==> src/rtl/arith_extend_arbiter.sv <==
// Round-robin arbiter that shares one pipelined extender among REQ_N requesters,
// tagging issued requests and returning results in grant order through a credited FIFO.
module arith_extend_arbiter #(
    parameter int REQ_N     = 3,
    parameter int IN_W      = 4,
    parameter int OUT_W     = 8,
    parameter int LATENCY   = 1,
    parameter int RSP_DEPTH = 4,
    parameter int ID_W      = (REQ_N > 1) ? $clog2(REQ_N) : 1
) (
    input  logic                         i_clk,
    input  logic                         i_rst_n,
    input  logic [REQ_N-1:0]             i_req_valid,
    input  logic [REQ_N-1:0][IN_W-1:0]   i_req_data,
    input  logic [REQ_N-1:0]             i_req_sign,
    output logic [REQ_N-1:0]             o_req_ready,
    output logic [IN_W-1:0]              o_ext_in,
    output logic                         o_ext_sign,
    input  logic [OUT_W-1:0]             i_ext_out,
    output logic                         o_rsp_valid,
    output logic [ID_W-1:0]              o_rsp_id,
    output logic [OUT_W-1:0]             o_rsp_data,
    input  logic                         i_rsp_ready
);

    localparam int PTR_W = (RSP_DEPTH > 1) ? $clog2(RSP_DEPTH) : 1;
    localparam int CNT_W = $clog2(RSP_DEPTH + 1);

    logic [ID_W-1:0]  r_rr_ptr;
    logic [LATENCY-1:0] r_tag_vld;
    logic [ID_W-1:0]  r_tag_id [LATENCY];
    logic [ID_W-1:0]  r_mem_id [RSP_DEPTH];
    logic [OUT_W-1:0] r_mem_data [RSP_DEPTH];
    logic [PTR_W-1:0] r_wr_ptr;
    logic [PTR_W-1:0] r_rd_ptr;
    logic [CNT_W-1:0] r_count;
    logic [CNT_W-1:0] r_credits;

    logic             w_grant_any;
    logic [ID_W-1:0]  w_grant_id;
    logic             w_push;
    logic             w_pop;

    function automatic logic [PTR_W-1:0] f_fifo_inc(input logic [PTR_W-1:0] p);
        return (int'(p) == RSP_DEPTH - 1) ? '0 : p + 1'b1;
    endfunction

    // Scan from the pointer downward in offset so the smallest offset is written last and wins.
    always_comb begin
        logic [ID_W-1:0] w_idx;
        w_idx       = '0;
        w_grant_any = 1'b0;
        w_grant_id  = '0;
        for (int k = REQ_N - 1; k >= 0; k--) begin
            w_idx = ID_W'((int'(r_rr_ptr) + k) % REQ_N);
            if (i_req_valid[w_idx]) begin
                w_grant_any = 1'b1;
                w_grant_id  = w_idx;
            end
        end
        if (!i_rst_n || r_credits == '0) begin
            w_grant_any = 1'b0;
        end
    end

    always_comb begin
        o_req_ready = '0;
        o_ext_in    = '0;
        o_ext_sign  = 1'b0;
        if (w_grant_any) begin
            o_req_ready[w_grant_id] = 1'b1;
            o_ext_in                = i_req_data[w_grant_id];
            o_ext_sign              = i_req_sign[w_grant_id];
        end
    end

    assign w_push      = r_tag_vld[LATENCY-1];
    assign o_rsp_valid = i_rst_n && (r_count != '0);
    assign w_pop       = o_rsp_valid && i_rsp_ready;
    assign o_rsp_id    = r_mem_id[r_rd_ptr];
    assign o_rsp_data  = r_mem_data[r_rd_ptr];

    // Tag ids and FIFO storage carry data only; their validity lives in the control registers.
    always_ff @(posedge i_clk) begin
        r_tag_id[0] <= w_grant_id;
        for (int i = 1; i < LATENCY; i++) begin
            r_tag_id[i] <= r_tag_id[i-1];
        end
        if (w_push) begin
            r_mem_id[r_wr_ptr]   <= r_tag_id[LATENCY-1];
            r_mem_data[r_wr_ptr] <= i_ext_out;
        end
    end

    always_ff @(posedge i_clk) begin
        if (!i_rst_n) begin
            r_rr_ptr  <= '0;
            r_tag_vld <= '0;
            r_wr_ptr  <= '0;
            r_rd_ptr  <= '0;
            r_count   <= '0;
            r_credits <= CNT_W'(RSP_DEPTH);
        end else begin
            assert (!(w_push && r_count == CNT_W'(RSP_DEPTH)));
            if (w_grant_any) begin
                r_rr_ptr <= (int'(w_grant_id) == REQ_N - 1) ? '0 : w_grant_id + 1'b1;
            end
            r_tag_vld[0] <= w_grant_any;
            for (int i = 1; i < LATENCY; i++) begin
                r_tag_vld[i] <= r_tag_vld[i-1];
            end
            if (w_push) begin
                r_wr_ptr <= f_fifo_inc(r_wr_ptr);
            end
            if (w_pop) begin
                r_rd_ptr <= f_fifo_inc(r_rd_ptr);
            end
            case ({w_push, w_pop})
                2'b10:   r_count <= r_count + 1'b1;
                2'b01:   r_count <= r_count - 1'b1;
                default: r_count <= r_count;
            endcase
            case ({w_grant_any, w_pop})
                2'b10:   r_credits <= r_credits - 1'b1;
                2'b01:   r_credits <= r_credits + 1'b1;
                default: r_credits <= r_credits;
            endcase
        end
    end

endmodule
==> config.mk <==
export PLATFORM = ihp-sg13g2
export DESIGN_NAME = arith_extend_arbiter
export DESIGN_NICKNAME = d
export VERILOG_FILES = /design/src/rtl/arith_extend_arbiter.sv
export SDC_FILE = /design/constraint.sdc
export NUM_CORES = 1
export LEC_CHECK = 0
export ABC_AREA = 1
export BUFFER_PORTS_ARGS = -buffer_cell sg13g2_buf_2
export CORE_MARGIN = 35
export CORE_UTILIZATION = 50
export CTS_BUF_LIST = sg13g2_buf_16
export CTS_CLUSTER_DIAMETER = 60
export CTS_CLUSTER_SIZE = 4
export DETAILED_ROUTE_END_ITERATION = 8
export PLACE_DENSITY_LB_ADDON = 0.12
export SETUP_SLACK_MARGIN = 0.05
export SLEW_MARGIN = 5
export SYNTH_ARGS = -nofsm -noshare
export SYNTH_HDL_FRONTEND = slang
export SYNTH_SLANG_ARGS = --single-unit
==> constraint.sdc <==
create_clock -name i_clk -period 1.36 [get_ports i_clk]
set_clock_uncertainty 0.2 [all_clocks]
set_input_delay 0.204 -clock i_clk [delete_from_list [all_inputs] [get_ports i_clk]]
set_output_delay 0.204 -clock i_clk [all_outputs]
set_load 0.05 [all_outputs]
==> run summary, run 1 <==
- run status: complete, but fails checks
- violations in the final reports: fanout limit, setup timing
- starting density of the core: 0.5210
- largest stage delay on the critical path: 0.22 ns
- number of warnings issued by yosys: 1
- detailed-route vias per instance: 5.396
- max-fanout violation count: 1
- simple logic cell fraction of the synthesized area: 0.2288
- DRC violation count after routing: 0
- worst slack at placement: -0.1525 ns
- crit path DAT: 1.27 ns
- cell count after placement: 474
- CP max stage cell: dfrbpq_2
- clock tree from TritonCTS: built
- number of nets in the finished design: 531
- HPWL reported at the end of detailed placement: 7.999 mm
- average detailed-routed wire length per instance: 22.64 um
- Initial DRC Count: 183
- number of rows in the core area: 26
- number of vias in the routed layout: 2779
- Final Core Density: 0.8008
- number of global-route vias before repair: 2689
- standby leakage power: 0.2110 uW
- commonest non-fill, non-tap cell in the layout: tiehi
- amount of wire on Metal3 after detailed routing: 4.273 mm
- unrepaired setup endpoints after global routing: true
- Metal4 WL: 419 um
- overall power consumption: 7357 uW
- global-route wire length before repair: 16.55 mm
- startpoint type of the worst setup path: flop
- Final Slew Violations: 0
- category of the most critical setup path: reg -> out
- Data required, critical path: 0.96 ns
- Hold Vio Cnt, Final: 0
- Total Die Area: 0.02961 mm^2
- H-tree levels: 4
- clock transition at the registers of the reported paths: 0.02 ns
- Die W: 172.1 um
- Final setup viols: 9
- top-level I/O count: 48
- cell chosen for the clock root: buf_16
- well tap count: 0
- detailed-router iteration count before antenna repair: 4
- total of flip-flops plus latches after synthesis: 57
- timing-limited maximum frequency: 0.5958 GHz
- Layout Area Growth over Synthesis: 53.69%
- Antenna Diode Count: 0
- total detailed-routing wirelength: 11.66 mm
- number of buffers between clock root and the deepest sink: 2
- initial antenna violation count: 0
- clock buffer count from CTS: 17
- Crit Path Max Fanout: 7
- core outline area: 0.01000 mm^2
- mean area per synthesized cell: 15.02 um^2
- residual antenna-violating net count after detailed routing: 0
- Metal2 routed wirelength after detailed routing: 6.957 mm
- clock period minus final worst setup slack: 1.678 ns
- area of the mapped netlist: 0.005211 mm^2
- cell chain of the critical path: buf_1 -> nor3_1 -> nor2_1 -> nand3_1 -> nand2_2 -> nand2_1 -> nand2_2 -> nor2_2 -> o21ai_1 -> nand2_2 -> buf_4
- number of buffer cells added on primary ports: 47
- RR Startpoint: r_rr_ptr[0]
- kind of capture point of the worst setup path: primary output
- Max transition margin: 0.9190
- Die Span Y: 172.1 um
- mux share of post-synthesis cell area: 0.003482
- RD Place Congestion: 0.5097
- number of non-filler instances in the completed layout: 515
- synthesized-area fraction occupied by xor and xnor cells: 0.005571
- worst vdd ir: 7.266 mV
- sequential share of the synthesized area: 0.5359
- largest family of logic cells by synthesized area: simple AND/OR/NAND/NOR gates
- Clock Latency Late Sink: 0.21 ns
- Worst Min Path Start: i_ext_out[4]
- number of filler cells placed in the layout: 373
- Total Routing Usage GR: 0.04995
- largest net degree at the start of global routing: 17
- Final WS setup: -0.3184 ns
- number of distinct library cells after synthesis: 23
- number of instances in the synthesized netlist: 347
- top cell family by delay on the critical path: simple AND/OR/NAND/NOR gates
- power per cell area: 918.6 mW/mm^2
- clk sinks: 57
- worst slew pin tran: 0.2032 ns
- layout cell share with drive strength beyond 1: 0.3282
- Crit path buffers/inverters: 2
- fin crit share: 1.234
- commonest non-fill, non-tap cells in the layout: 57 x tiehi, 54 x nand2_1, 52 x dfrbpq_1
- CP startpoint: r_rr_ptr[0]
- most frequent CP cell: nand2_2
- compound-cell area share of the yosys netlist: 0.1685
- path category of the worst min-delay check: in -> reg
- Max-cap violations: 0
- total overflow reported by the global router: 0
[registers in the layout, indices dropped and copies added (netlist names), named ones only]
register,cells
r_rr_ptr,2
r_wr_ptr,2
r_mem_id,8
r_rd_ptr,2
r_credits,3
r_tag_vld,1
r_count,3
r_tag_id,2
r_mem_data,32
[cell usage after synthesis (all sizes together)]
cell type / count / area (um^2)
nand2: 89 / 685.8
nand3: 5 / 45.36
xor2: 1 / 14.52
nand2b: 1 / 14.52
nor2: 28 / 228.6
xnor2: 1 / 14.52
a22oi: 10 / 108.5
inv: 33 / 192.3
tiehi: 1 / 7.258
dfrbpq: 57 / 2792
nor2b: 14 / 127.0
nand4: 1 / 10.89
o21ai: 41 / 372.0
mux2: 1 / 18.14
nor3: 8 / 79.83
buf: 14 / 101.6
a21oi: 42 / 397.4
[final timing paths]
| check | slack [ns] | cells after the start | to |
|---|---|---|---|
| worst max-delay path | -0.32 | 11 | o_ext_in[2] |
| worst min-delay path | 0.03 | 3 | r_mem_data[3][4] |
| worst max register to register | -0.01 | 10 | r_rr_ptr[1] |
| worst min register to register | 0.08 | 1 | r_count[2] |
[where the power goes]
part,switching (uW),internal [uW],total (uW)
sequential,233,2970,3200
combinational,892,759,1650
clock,674,1830,2510
[timing repair]
item                                   CTS  global route
resized for setup                       66            44
endpoints found under the hold margin    3             0
pin swaps                               12            14
hold buffers                             1             0
setup buffers                            4             6
setup endpoints to repair               20            32
[stage by stage]
stage	instance area, um^2	setup TNS, ns	hold slack [ns]
CTS	7662	-2.083	0.006428
detailed placement	6303	-1.042	0.08126
global route	8009	-3.240	0.02970
global placement	6296	-0.8007	0.07308
finish	8009	-2.198	0.02550
floorplan	5661	-0.5657	0.06103
[worst min-delay path, stage by stage]
cell and delay (ns):
buf_2 0.06, inv_1 0.07, a21oi_1 0.07
[cell families after synthesis]
group	Yosys count
AND/OR/NAND/NOR	146
AO/OA/AOI/OAI	93
multiplexers	1
buffers and inverters	47
other	1
flip-flops	57
XOR/XNOR	2
[final cells by class]
cell class	instances	area [um^2]	area share
Timing Repair Buffer	94	1410	0.1760
Tie cell	57	413.7	0.05165
Sequential cell	57	2801	0.3498
Inverter	33	212.3	0.02651
Multi-Input combinational cell	242	2319	0.2895
Clock buffer	17	771.1	0.09628
Clock inverter	15	81.65	0.01019
[per-layer routing]
layer,GRT usage,part of all wire
Metal5,0,0.00060
Metal4,0.0001517,0.036
Metal3,0.07200,0.37
Metal2,0.1344,0.60
Power figures use the tool's default switching activity.
==> run 2: changes to the inputs <==
MAX_ROUTING_LAYER = Metal4   (was unset)
==> run 2 against run 1 <==
  * The run still ends with fanout limit, setup timing unresolved
  * Routed wire length decreased by 0.40%
  * Count of clock-buffer cells in the layout unchanged
  * Cell area unchanged
  * Non-clock buffer count unchanged
  * Via count decreased by 0.83%
  * Core utilization unchanged
==> run summary, run 2 (synthesized netlist as in run 1, its figures left out) <==
- commonest non-fill, non-tap cells in the layout: 57 x tiehi, 54 x nand2_1, 52 x dfrbpq_1
- Hold Vio Cnt, Final: 0, unchanged
- Clock Latency Late Sink: 0.21 ns, about the same
- initial antenna violation count: 0, unchanged
- cell chosen for the clock root: buf_16
- clock buffer count from CTS: 17, unchanged
- number of rows in the core area: 26, unchanged
- worst vdd ir: 7.205 mV, -0.85%
- CP max stage cell: dfrbpq_2
- Final WS setup: -0.3151 ns, +0.003304 ns
- total detailed-routing wirelength: 11.61 mm, -0.40%
- number of global-route vias before repair: 2710, +0.78%
- HPWL reported at the end of detailed placement: 7.999 mm, unchanged
- number of buffers between clock root and the deepest sink: 2, unchanged
- share of total power in sequential cells: 0.435, about the same
- Die Span Y: 172.1 um, unchanged
- cell internal pwr: 5558 uW, about the same
- R2R Path End: r_rr_ptr[1]
- most frequent CP cell: nand2_2
- Hold Crit Depth: 3, unchanged
- Worst Min Path Start: i_ext_out[4]
- global-route wire length before repair: 16.64 mm, +0.53%
- fin crit share: 1.232, -0.002429
- Clk pwr share: 0.341, about the same
- residual antenna-violating net count after detailed routing: 0, unchanged
- number of buffer cells added on primary ports: 47, unchanged
- register cell area after layout: 0.002801 mm^2, unchanged
- clk sinks: 57, unchanged
- area of the multi-input gates: 0.002319 mm^2, unchanged
- H-tree levels: 4, unchanged
- largest stage delay on the critical path: 0.22 ns, about the same
- register with the most flip-flops: r_mem_data
- clock tree from TritonCTS: built
- worst slew pin tran: 0.1973 ns, -0.005963 ns
- RR Startpoint: r_rr_ptr[0]
- Initial DRC Count: 155, -15%
- timing-limited maximum frequency: 0.5970 GHz, +0.20%
- Layout Area Growth over Synthesis: 53.69%, unchanged
- core outline area: 0.01000 mm^2, unchanged
- number of nets in the finished design: 531, unchanged
- cell chain of the critical path: buf_1 -> nor3_1 -> nor2_1 -> nand3_1 -> nand2_2 -> nand2_1 -> nand2_2 -> nor2_2 -> o21ai_1 -> nand2_2 -> buf_4
- Final Slew Violations: 0, unchanged
- total overflow reported by the global router: 0, unchanged
- well tap count: 0, unchanged
- clock period minus final worst setup slack: 1.675 ns, -0.003304 ns
- average detailed-routed wire length per instance: 22.55 um, -0.40%
- standby leakage power: 0.2110 uW, unchanged
- Total Die Area: 0.02961 mm^2, unchanged
- detailed-router iteration count before antenna repair: 4, unchanged
- kind of capture point of the worst setup path: primary output
- RD Place Congestion: 0.6300, +24%
- Total Routing Usage GR: 0.06940, +0.01946
- Register-to-Register Path Depth: 10, unchanged
- path category of the worst min-delay check: in -> reg
- Max transition margin: 0.9213, +0.002378
- category of the most critical setup path: reg -> out
- end point of the most critical hold path: r_mem_data[3][4]
- Die W: 172.1 um, unchanged
- worst slack at placement: -0.1525 ns, unchanged
- crit path DAT: 1.27 ns, about the same
- DRC violation count after routing: 0, unchanged
- R2R Setup Slk: -0.01 ns, about the same
- power per cell area: 918.7 mW/mm^2, about the same
- max-fanout violation count: 1, unchanged
- commonest non-fill, non-tap cell in the layout: tiehi
- number of filler cells placed in the layout: 373, unchanged
- Final setup viols: 9, unchanged
- top-level I/O count: 48, unchanged
- Antenna Diode Count: 0, unchanged
- Crit Path Max Fanout: 7, unchanged
- layout cell share with drive strength beyond 1: 0.3282, unchanged
- Max-cap violations: 0, unchanged
- startpoint type of the worst setup path: flop
- Sw Ratio: 0.2446, about the same
- unrepaired setup endpoints after global routing: true
- fraction of power consumed by combinational cells: 0.223, about the same
- P_sw: 1799 uW, about the same
- violations in the final reports: fanout limit, setup timing
- number of flip-flops under the largest register name: 32, unchanged
- starting density of the core: 0.5210, unchanged
- run status: complete, but fails checks
- registers with the most flip-flops: r_mem_data (32), r_mem_id (8)
- Data required, critical path: 0.96 ns, about the same
- largest net degree at the start of global routing: 17, unchanged
- Final Hold Slack: 0.02683 ns, +0.001328 ns
- detailed-route vias per instance: 5.351, -0.83%
- number of vias in the routed layout: 2756, -0.83%
- clock transition at the registers of the reported paths: 0.02 ns, about the same
[run 2: area by class of cell]
type | count | area share
clock buffers | 17 | 0.09628
flip-flops and latches | 57 | 0.3498
tie cells | 57 | 0.05165
clock inverters | 15 | 0.01019
repair buffers | 94 | 0.1760
inverters | 33 | 0.02651
multi-input cells | 242 | 0.2895
[run 2: how the worst max path moves through the flow]
stage	from	endpoint	slack [ns]	depth (start not counted)
3_5_place_dp	i_req_valid[0]	o_ext_sign	-0.15	11
5_1_grt	r_rr_ptr[0]	o_ext_in[2]	-0.42	9
4_1_cts	r_rr_ptr[0]	o_ext_in[3]	-0.29	9
6_report	r_rr_ptr[0]	o_ext_in[2]	-0.32	11
2_1_floorplan	r_rr_ptr[0]	o_ext_in[0]	-0.12	8
3_3_place_gp	i_req_valid[0]	o_ext_in[0]	-0.12	11
[run 2: stage by stage]
step                instances  total power [uW]  cell area (um^2)  utilization  setup TNS [ns]
floorplan                 403              3986              5661            -         -0.5657
global placement          473              4328              6296       0.6295         -0.8007
detailed placement        474              4379              6303       0.6303          -1.042
CTS                       510              7171              7662       0.7661          -2.083
global route              515              7630              8009       0.8008          -3.238
finish                    515              7357              8009       0.8008          -2.208
[run 2: layer usage]
layer | wire [um] | track usage | vias up
Metal1 | - | - | 1445
Metal2 | 6746 | 0.1360 | 1208
Metal3 | 4237 | 0.07152 | 103
Metal4 | 627 | 0.0001517 | 0
Metal5 | 0 | - | -
[run 2: worst max-delay path: cells and delay by family, from the launching register on]
kind | cells | cell delay, ns
buffers and inverters | 2 | 0.21
AOI/OAI and AO/OA | 1 | 0.08
and+or+nand+nor | 8 | 0.53
DFF | 1 | 0.22
[run 2: power groups by stage]
stage               clock network (uW)  registers, uW  logic (uW)
floorplan                            0           3110         878
finish                            2510           3200        1640
CTS                               2520           3170        1480
detailed placement                   0           3160        1210
global route                      2600           3240        1790
global placement                     0           3150        1180
[run 2: repair_timing]
action                                  4_1_cts  5_1_grt
pin swaps                                    12       14
setup buffers                                 4        6
endpoints found under the hold margin         3        0
resized for setup                            66       44
endpoints found under the setup margin       20       32
hold buffers                                  1        0
==> run 3: changes to the inputs <==
BUFFER_PORTS_ARGS = unset   (was -buffer_cell sg13g2_buf_2)
DONT_BUFFER_PORTS = 1   (was unset)
==> run 3 against run 2 <==
  * Largest cell class unchanged
  * Core utilization is 2.0 points lower
  * Sequential power hardly changed
  * Cell area is 2.5% lower
  * The flow finishes with violations (hold timing, fanout limit, setup timing)
==> run summary, run 3 (synthesized netlist as in run 1, its figures left out) <==
- clock period minus final worst setup slack: 1.705 ns, +0.02952 ns
- number of vias in the routed layout: 2683, -2.6%
- power per cell area: 933.9 mW/mm^2, +1.7%
- Total Routing Usage GR: 0.06917, -0.0002320
- number of filler cells placed in the layout: 396, +6.2%
- clock transition at the registers of the reported paths: 0.02 ns, about the same
- timing-limited maximum frequency: 0.5867 GHz, -1.7%
- detailed-route vias per instance: 5.420, +1.3%
- well tap count: 0, unchanged
- crit path DAT: 1.30 ns, +0.03 ns
- Final Slew Violations: 0, unchanged
- category of the most critical setup path: reg -> out
- number of buffers between clock root and the deepest sink: 2, unchanged
- Metal4 WL: 388 um, -38%
- startpoint type of the worst setup path: flop
- cell count after placement: 439, -7.4%
- Initial DRC Count: 154, -0.65%
- number of flip-flops under the largest register name: 32, unchanged
- kind of capture point of the worst setup path: primary output
- commonest non-fill, non-tap cell in the layout: nand2_1
- clock tree from TritonCTS: built
- unrepaired setup endpoints after global routing: true
- clk sinks: 57, unchanged
- hold-fix buffers at CTS: 9, +8
- registers with the most flip-flops: r_mem_data (32), r_mem_id (8)
- number of buffer cells added on primary ports: 0, -100%
- summed negative setup slack over all endpoints: -3.039 ns, -0.8305 ns
- Max transition margin: 0.9204, about the same
- worst vdd ir: 11.05 mV, +53%
- Die W: 172.1 um, unchanged
- average detailed-routed wire length per instance: 22.71 um, +0.72%
- core outline area: 0.01000 mm^2, unchanged
- fin area: 0.007806 mm^2, -2.5%
- worst slew pin tran: 0.1995 ns, +0.002230 ns
- number of rows in the core area: 26, unchanged
- Data required, critical path: 0.96 ns, about the same
- H-tree levels: 4, unchanged
- fin crit share: 1.253, +0.02171
- DRC violation count after routing: 0, unchanged
- worst slack at placement: -0.09910 ns, +0.05336 ns
- Hold Vio Cnt, Final: 1, +1
- Die Span Y: 172.1 um, unchanged
- number of nets in the finished design: 512, -3.6%
- global-route wire length before repair: 16.47 mm, -1.0%
- initial antenna violation count: 0, unchanged
- violations in the final reports: hold timing, fanout limit, setup timing
- Final setup viols: 18, +9
- register with the most flip-flops: r_mem_data
- residual antenna-violating net count after detailed routing: 0, unchanged
- RD Place Congestion: 0.6346, +0.73%
- Antenna Diode Count: 0, unchanged
- amount of wire on Metal3 after detailed routing: 4.399 mm, +3.8%
- number of non-filler instances in the completed layout: 495, -3.9%
- Total Die Area: 0.02961 mm^2, unchanged
- path category of the worst min-delay check: in -> reg
- largest net degree at the start of global routing: 17, unchanged
- Crit Path Max Fanout: 6, -1
- max-fanout violation count: 1, unchanged
- detailed-router iteration count before antenna repair: 4, unchanged
- Metal2 routed wirelength after detailed routing: 6.451 mm, -4.4%
- Placed Instance Area: 0.006261 mm^2, -0.66%
- Layout Area Growth over Synthesis: 49.79%
- total detailed-routing wirelength: 11.24 mm, -3.2%
- number of global-route vias before repair: 2618, -3.4%
- starting density of the core: 0.5210, unchanged
- top-level I/O count: 48, unchanged
- Final Hold Slack: -0.003033 ns, -0.02986 ns
- Final WS setup: -0.3446 ns, -0.02952 ns
- layout cell share with drive strength beyond 1: 0.2848, -0.04331
- clock buffer count from CTS: 17, unchanged
- Max-cap violations: 0, unchanged
- Clock Latency Late Sink: 0.21 ns, about the same
- total overflow reported by the global router: 0, unchanged
- standby leakage power: 0.2164 uW, +2.6%
- commonest non-fill, non-tap cells in the layout: 59 x nand2_1, 57 x tiehi, 53 x dfrbpq_1
- cell chosen for the clock root: buf_16
- HPWL reported at the end of detailed placement: 7.562 mm, -5.5%
- run status: complete, but fails checks
[run 3: changes by cell type in the layout (fill, tap and decap cells not counted), sizes merged]
cell / change
buf: -27
dlygate4sd3: +8
inv: -1
[run 3: layout make-up]
cell class | instances | area [um^2] | area share
clock inverter | 14 | 76.20 | 0.009763
inverter | 33 | 219.5 | 0.02813
sequential | 57 | 2800 | 0.3587
multi-input combinational | 242 | 2312 | 0.2961
tie | 57 | 413.7 | 0.05300
clock buffer | 17 | 771.1 | 0.09879
timing repair buffer | 75 | 1214 | 0.1555
[run 3: path summary, 6_finish.rpt]
kind	endpoint	slack, ns	cells past startpoint	startpoint
setup reg to reg	r_rr_ptr[0]	0.01	9	r_rr_ptr[1]
hold / removal	r_tag_id[0][1]	-0.003	3	i_req_valid[2]
setup / recovery	o_ext_in[0]	-0.34	11	r_rr_ptr[1]
hold reg to reg	r_count[2]	0.08	1	r_count[2]
[run 3: metrics by stage]
stage                     hold slack [ns]  total power [uW]  utilization
after floorplan                   0.06103              3986            -
after global placement            0.07594              4526       0.6261
after detailed placement          0.08155              4562       0.6261
after CTS                        -0.01311              7192       0.7496
after global routing            -0.008110              7570       0.7805
final                           -0.003033              7290       0.7805
[run 3: per-layer routing]
layer | up-vias | GRT usage | share of wire
Metal1 | 1419 | - | -
Metal2 | 1186 | 0.1331 | 0.57
Metal3 | 78 | 0.07224 | 0.39
Metal4 | 0 | 0.001366 | 0.035
Metal5 | - | - | 0
[run 3: power by group]
group | switching, uW | internal [uW]
Clock | 671 | 1830
Sequential | 220 | 2960
Combinational | 875 | 729
[run 3: worst max-delay path, stage by stage (launching register included)]
cell and delay, ns:
dfrbpq_2 0.20, xor2_1 0.12, buf_2 0.10, nor2b_2 0.06, nand3_1 0.11, nand2_2 0.07, a21oi_2 0.08, nor2_2 0.07
buf_8 0.09, nand2_2 0.05, nand2_2 0.04, buf_8 0.09
[run 3: what timing repair did]
action                     in CTS  in global routing
gates resized for setup        30                 43
pin swaps                      16                 20
setup buffers                  10                  8
hold endpoints to repair       39                  1
setup endpoints to repair      19                 31
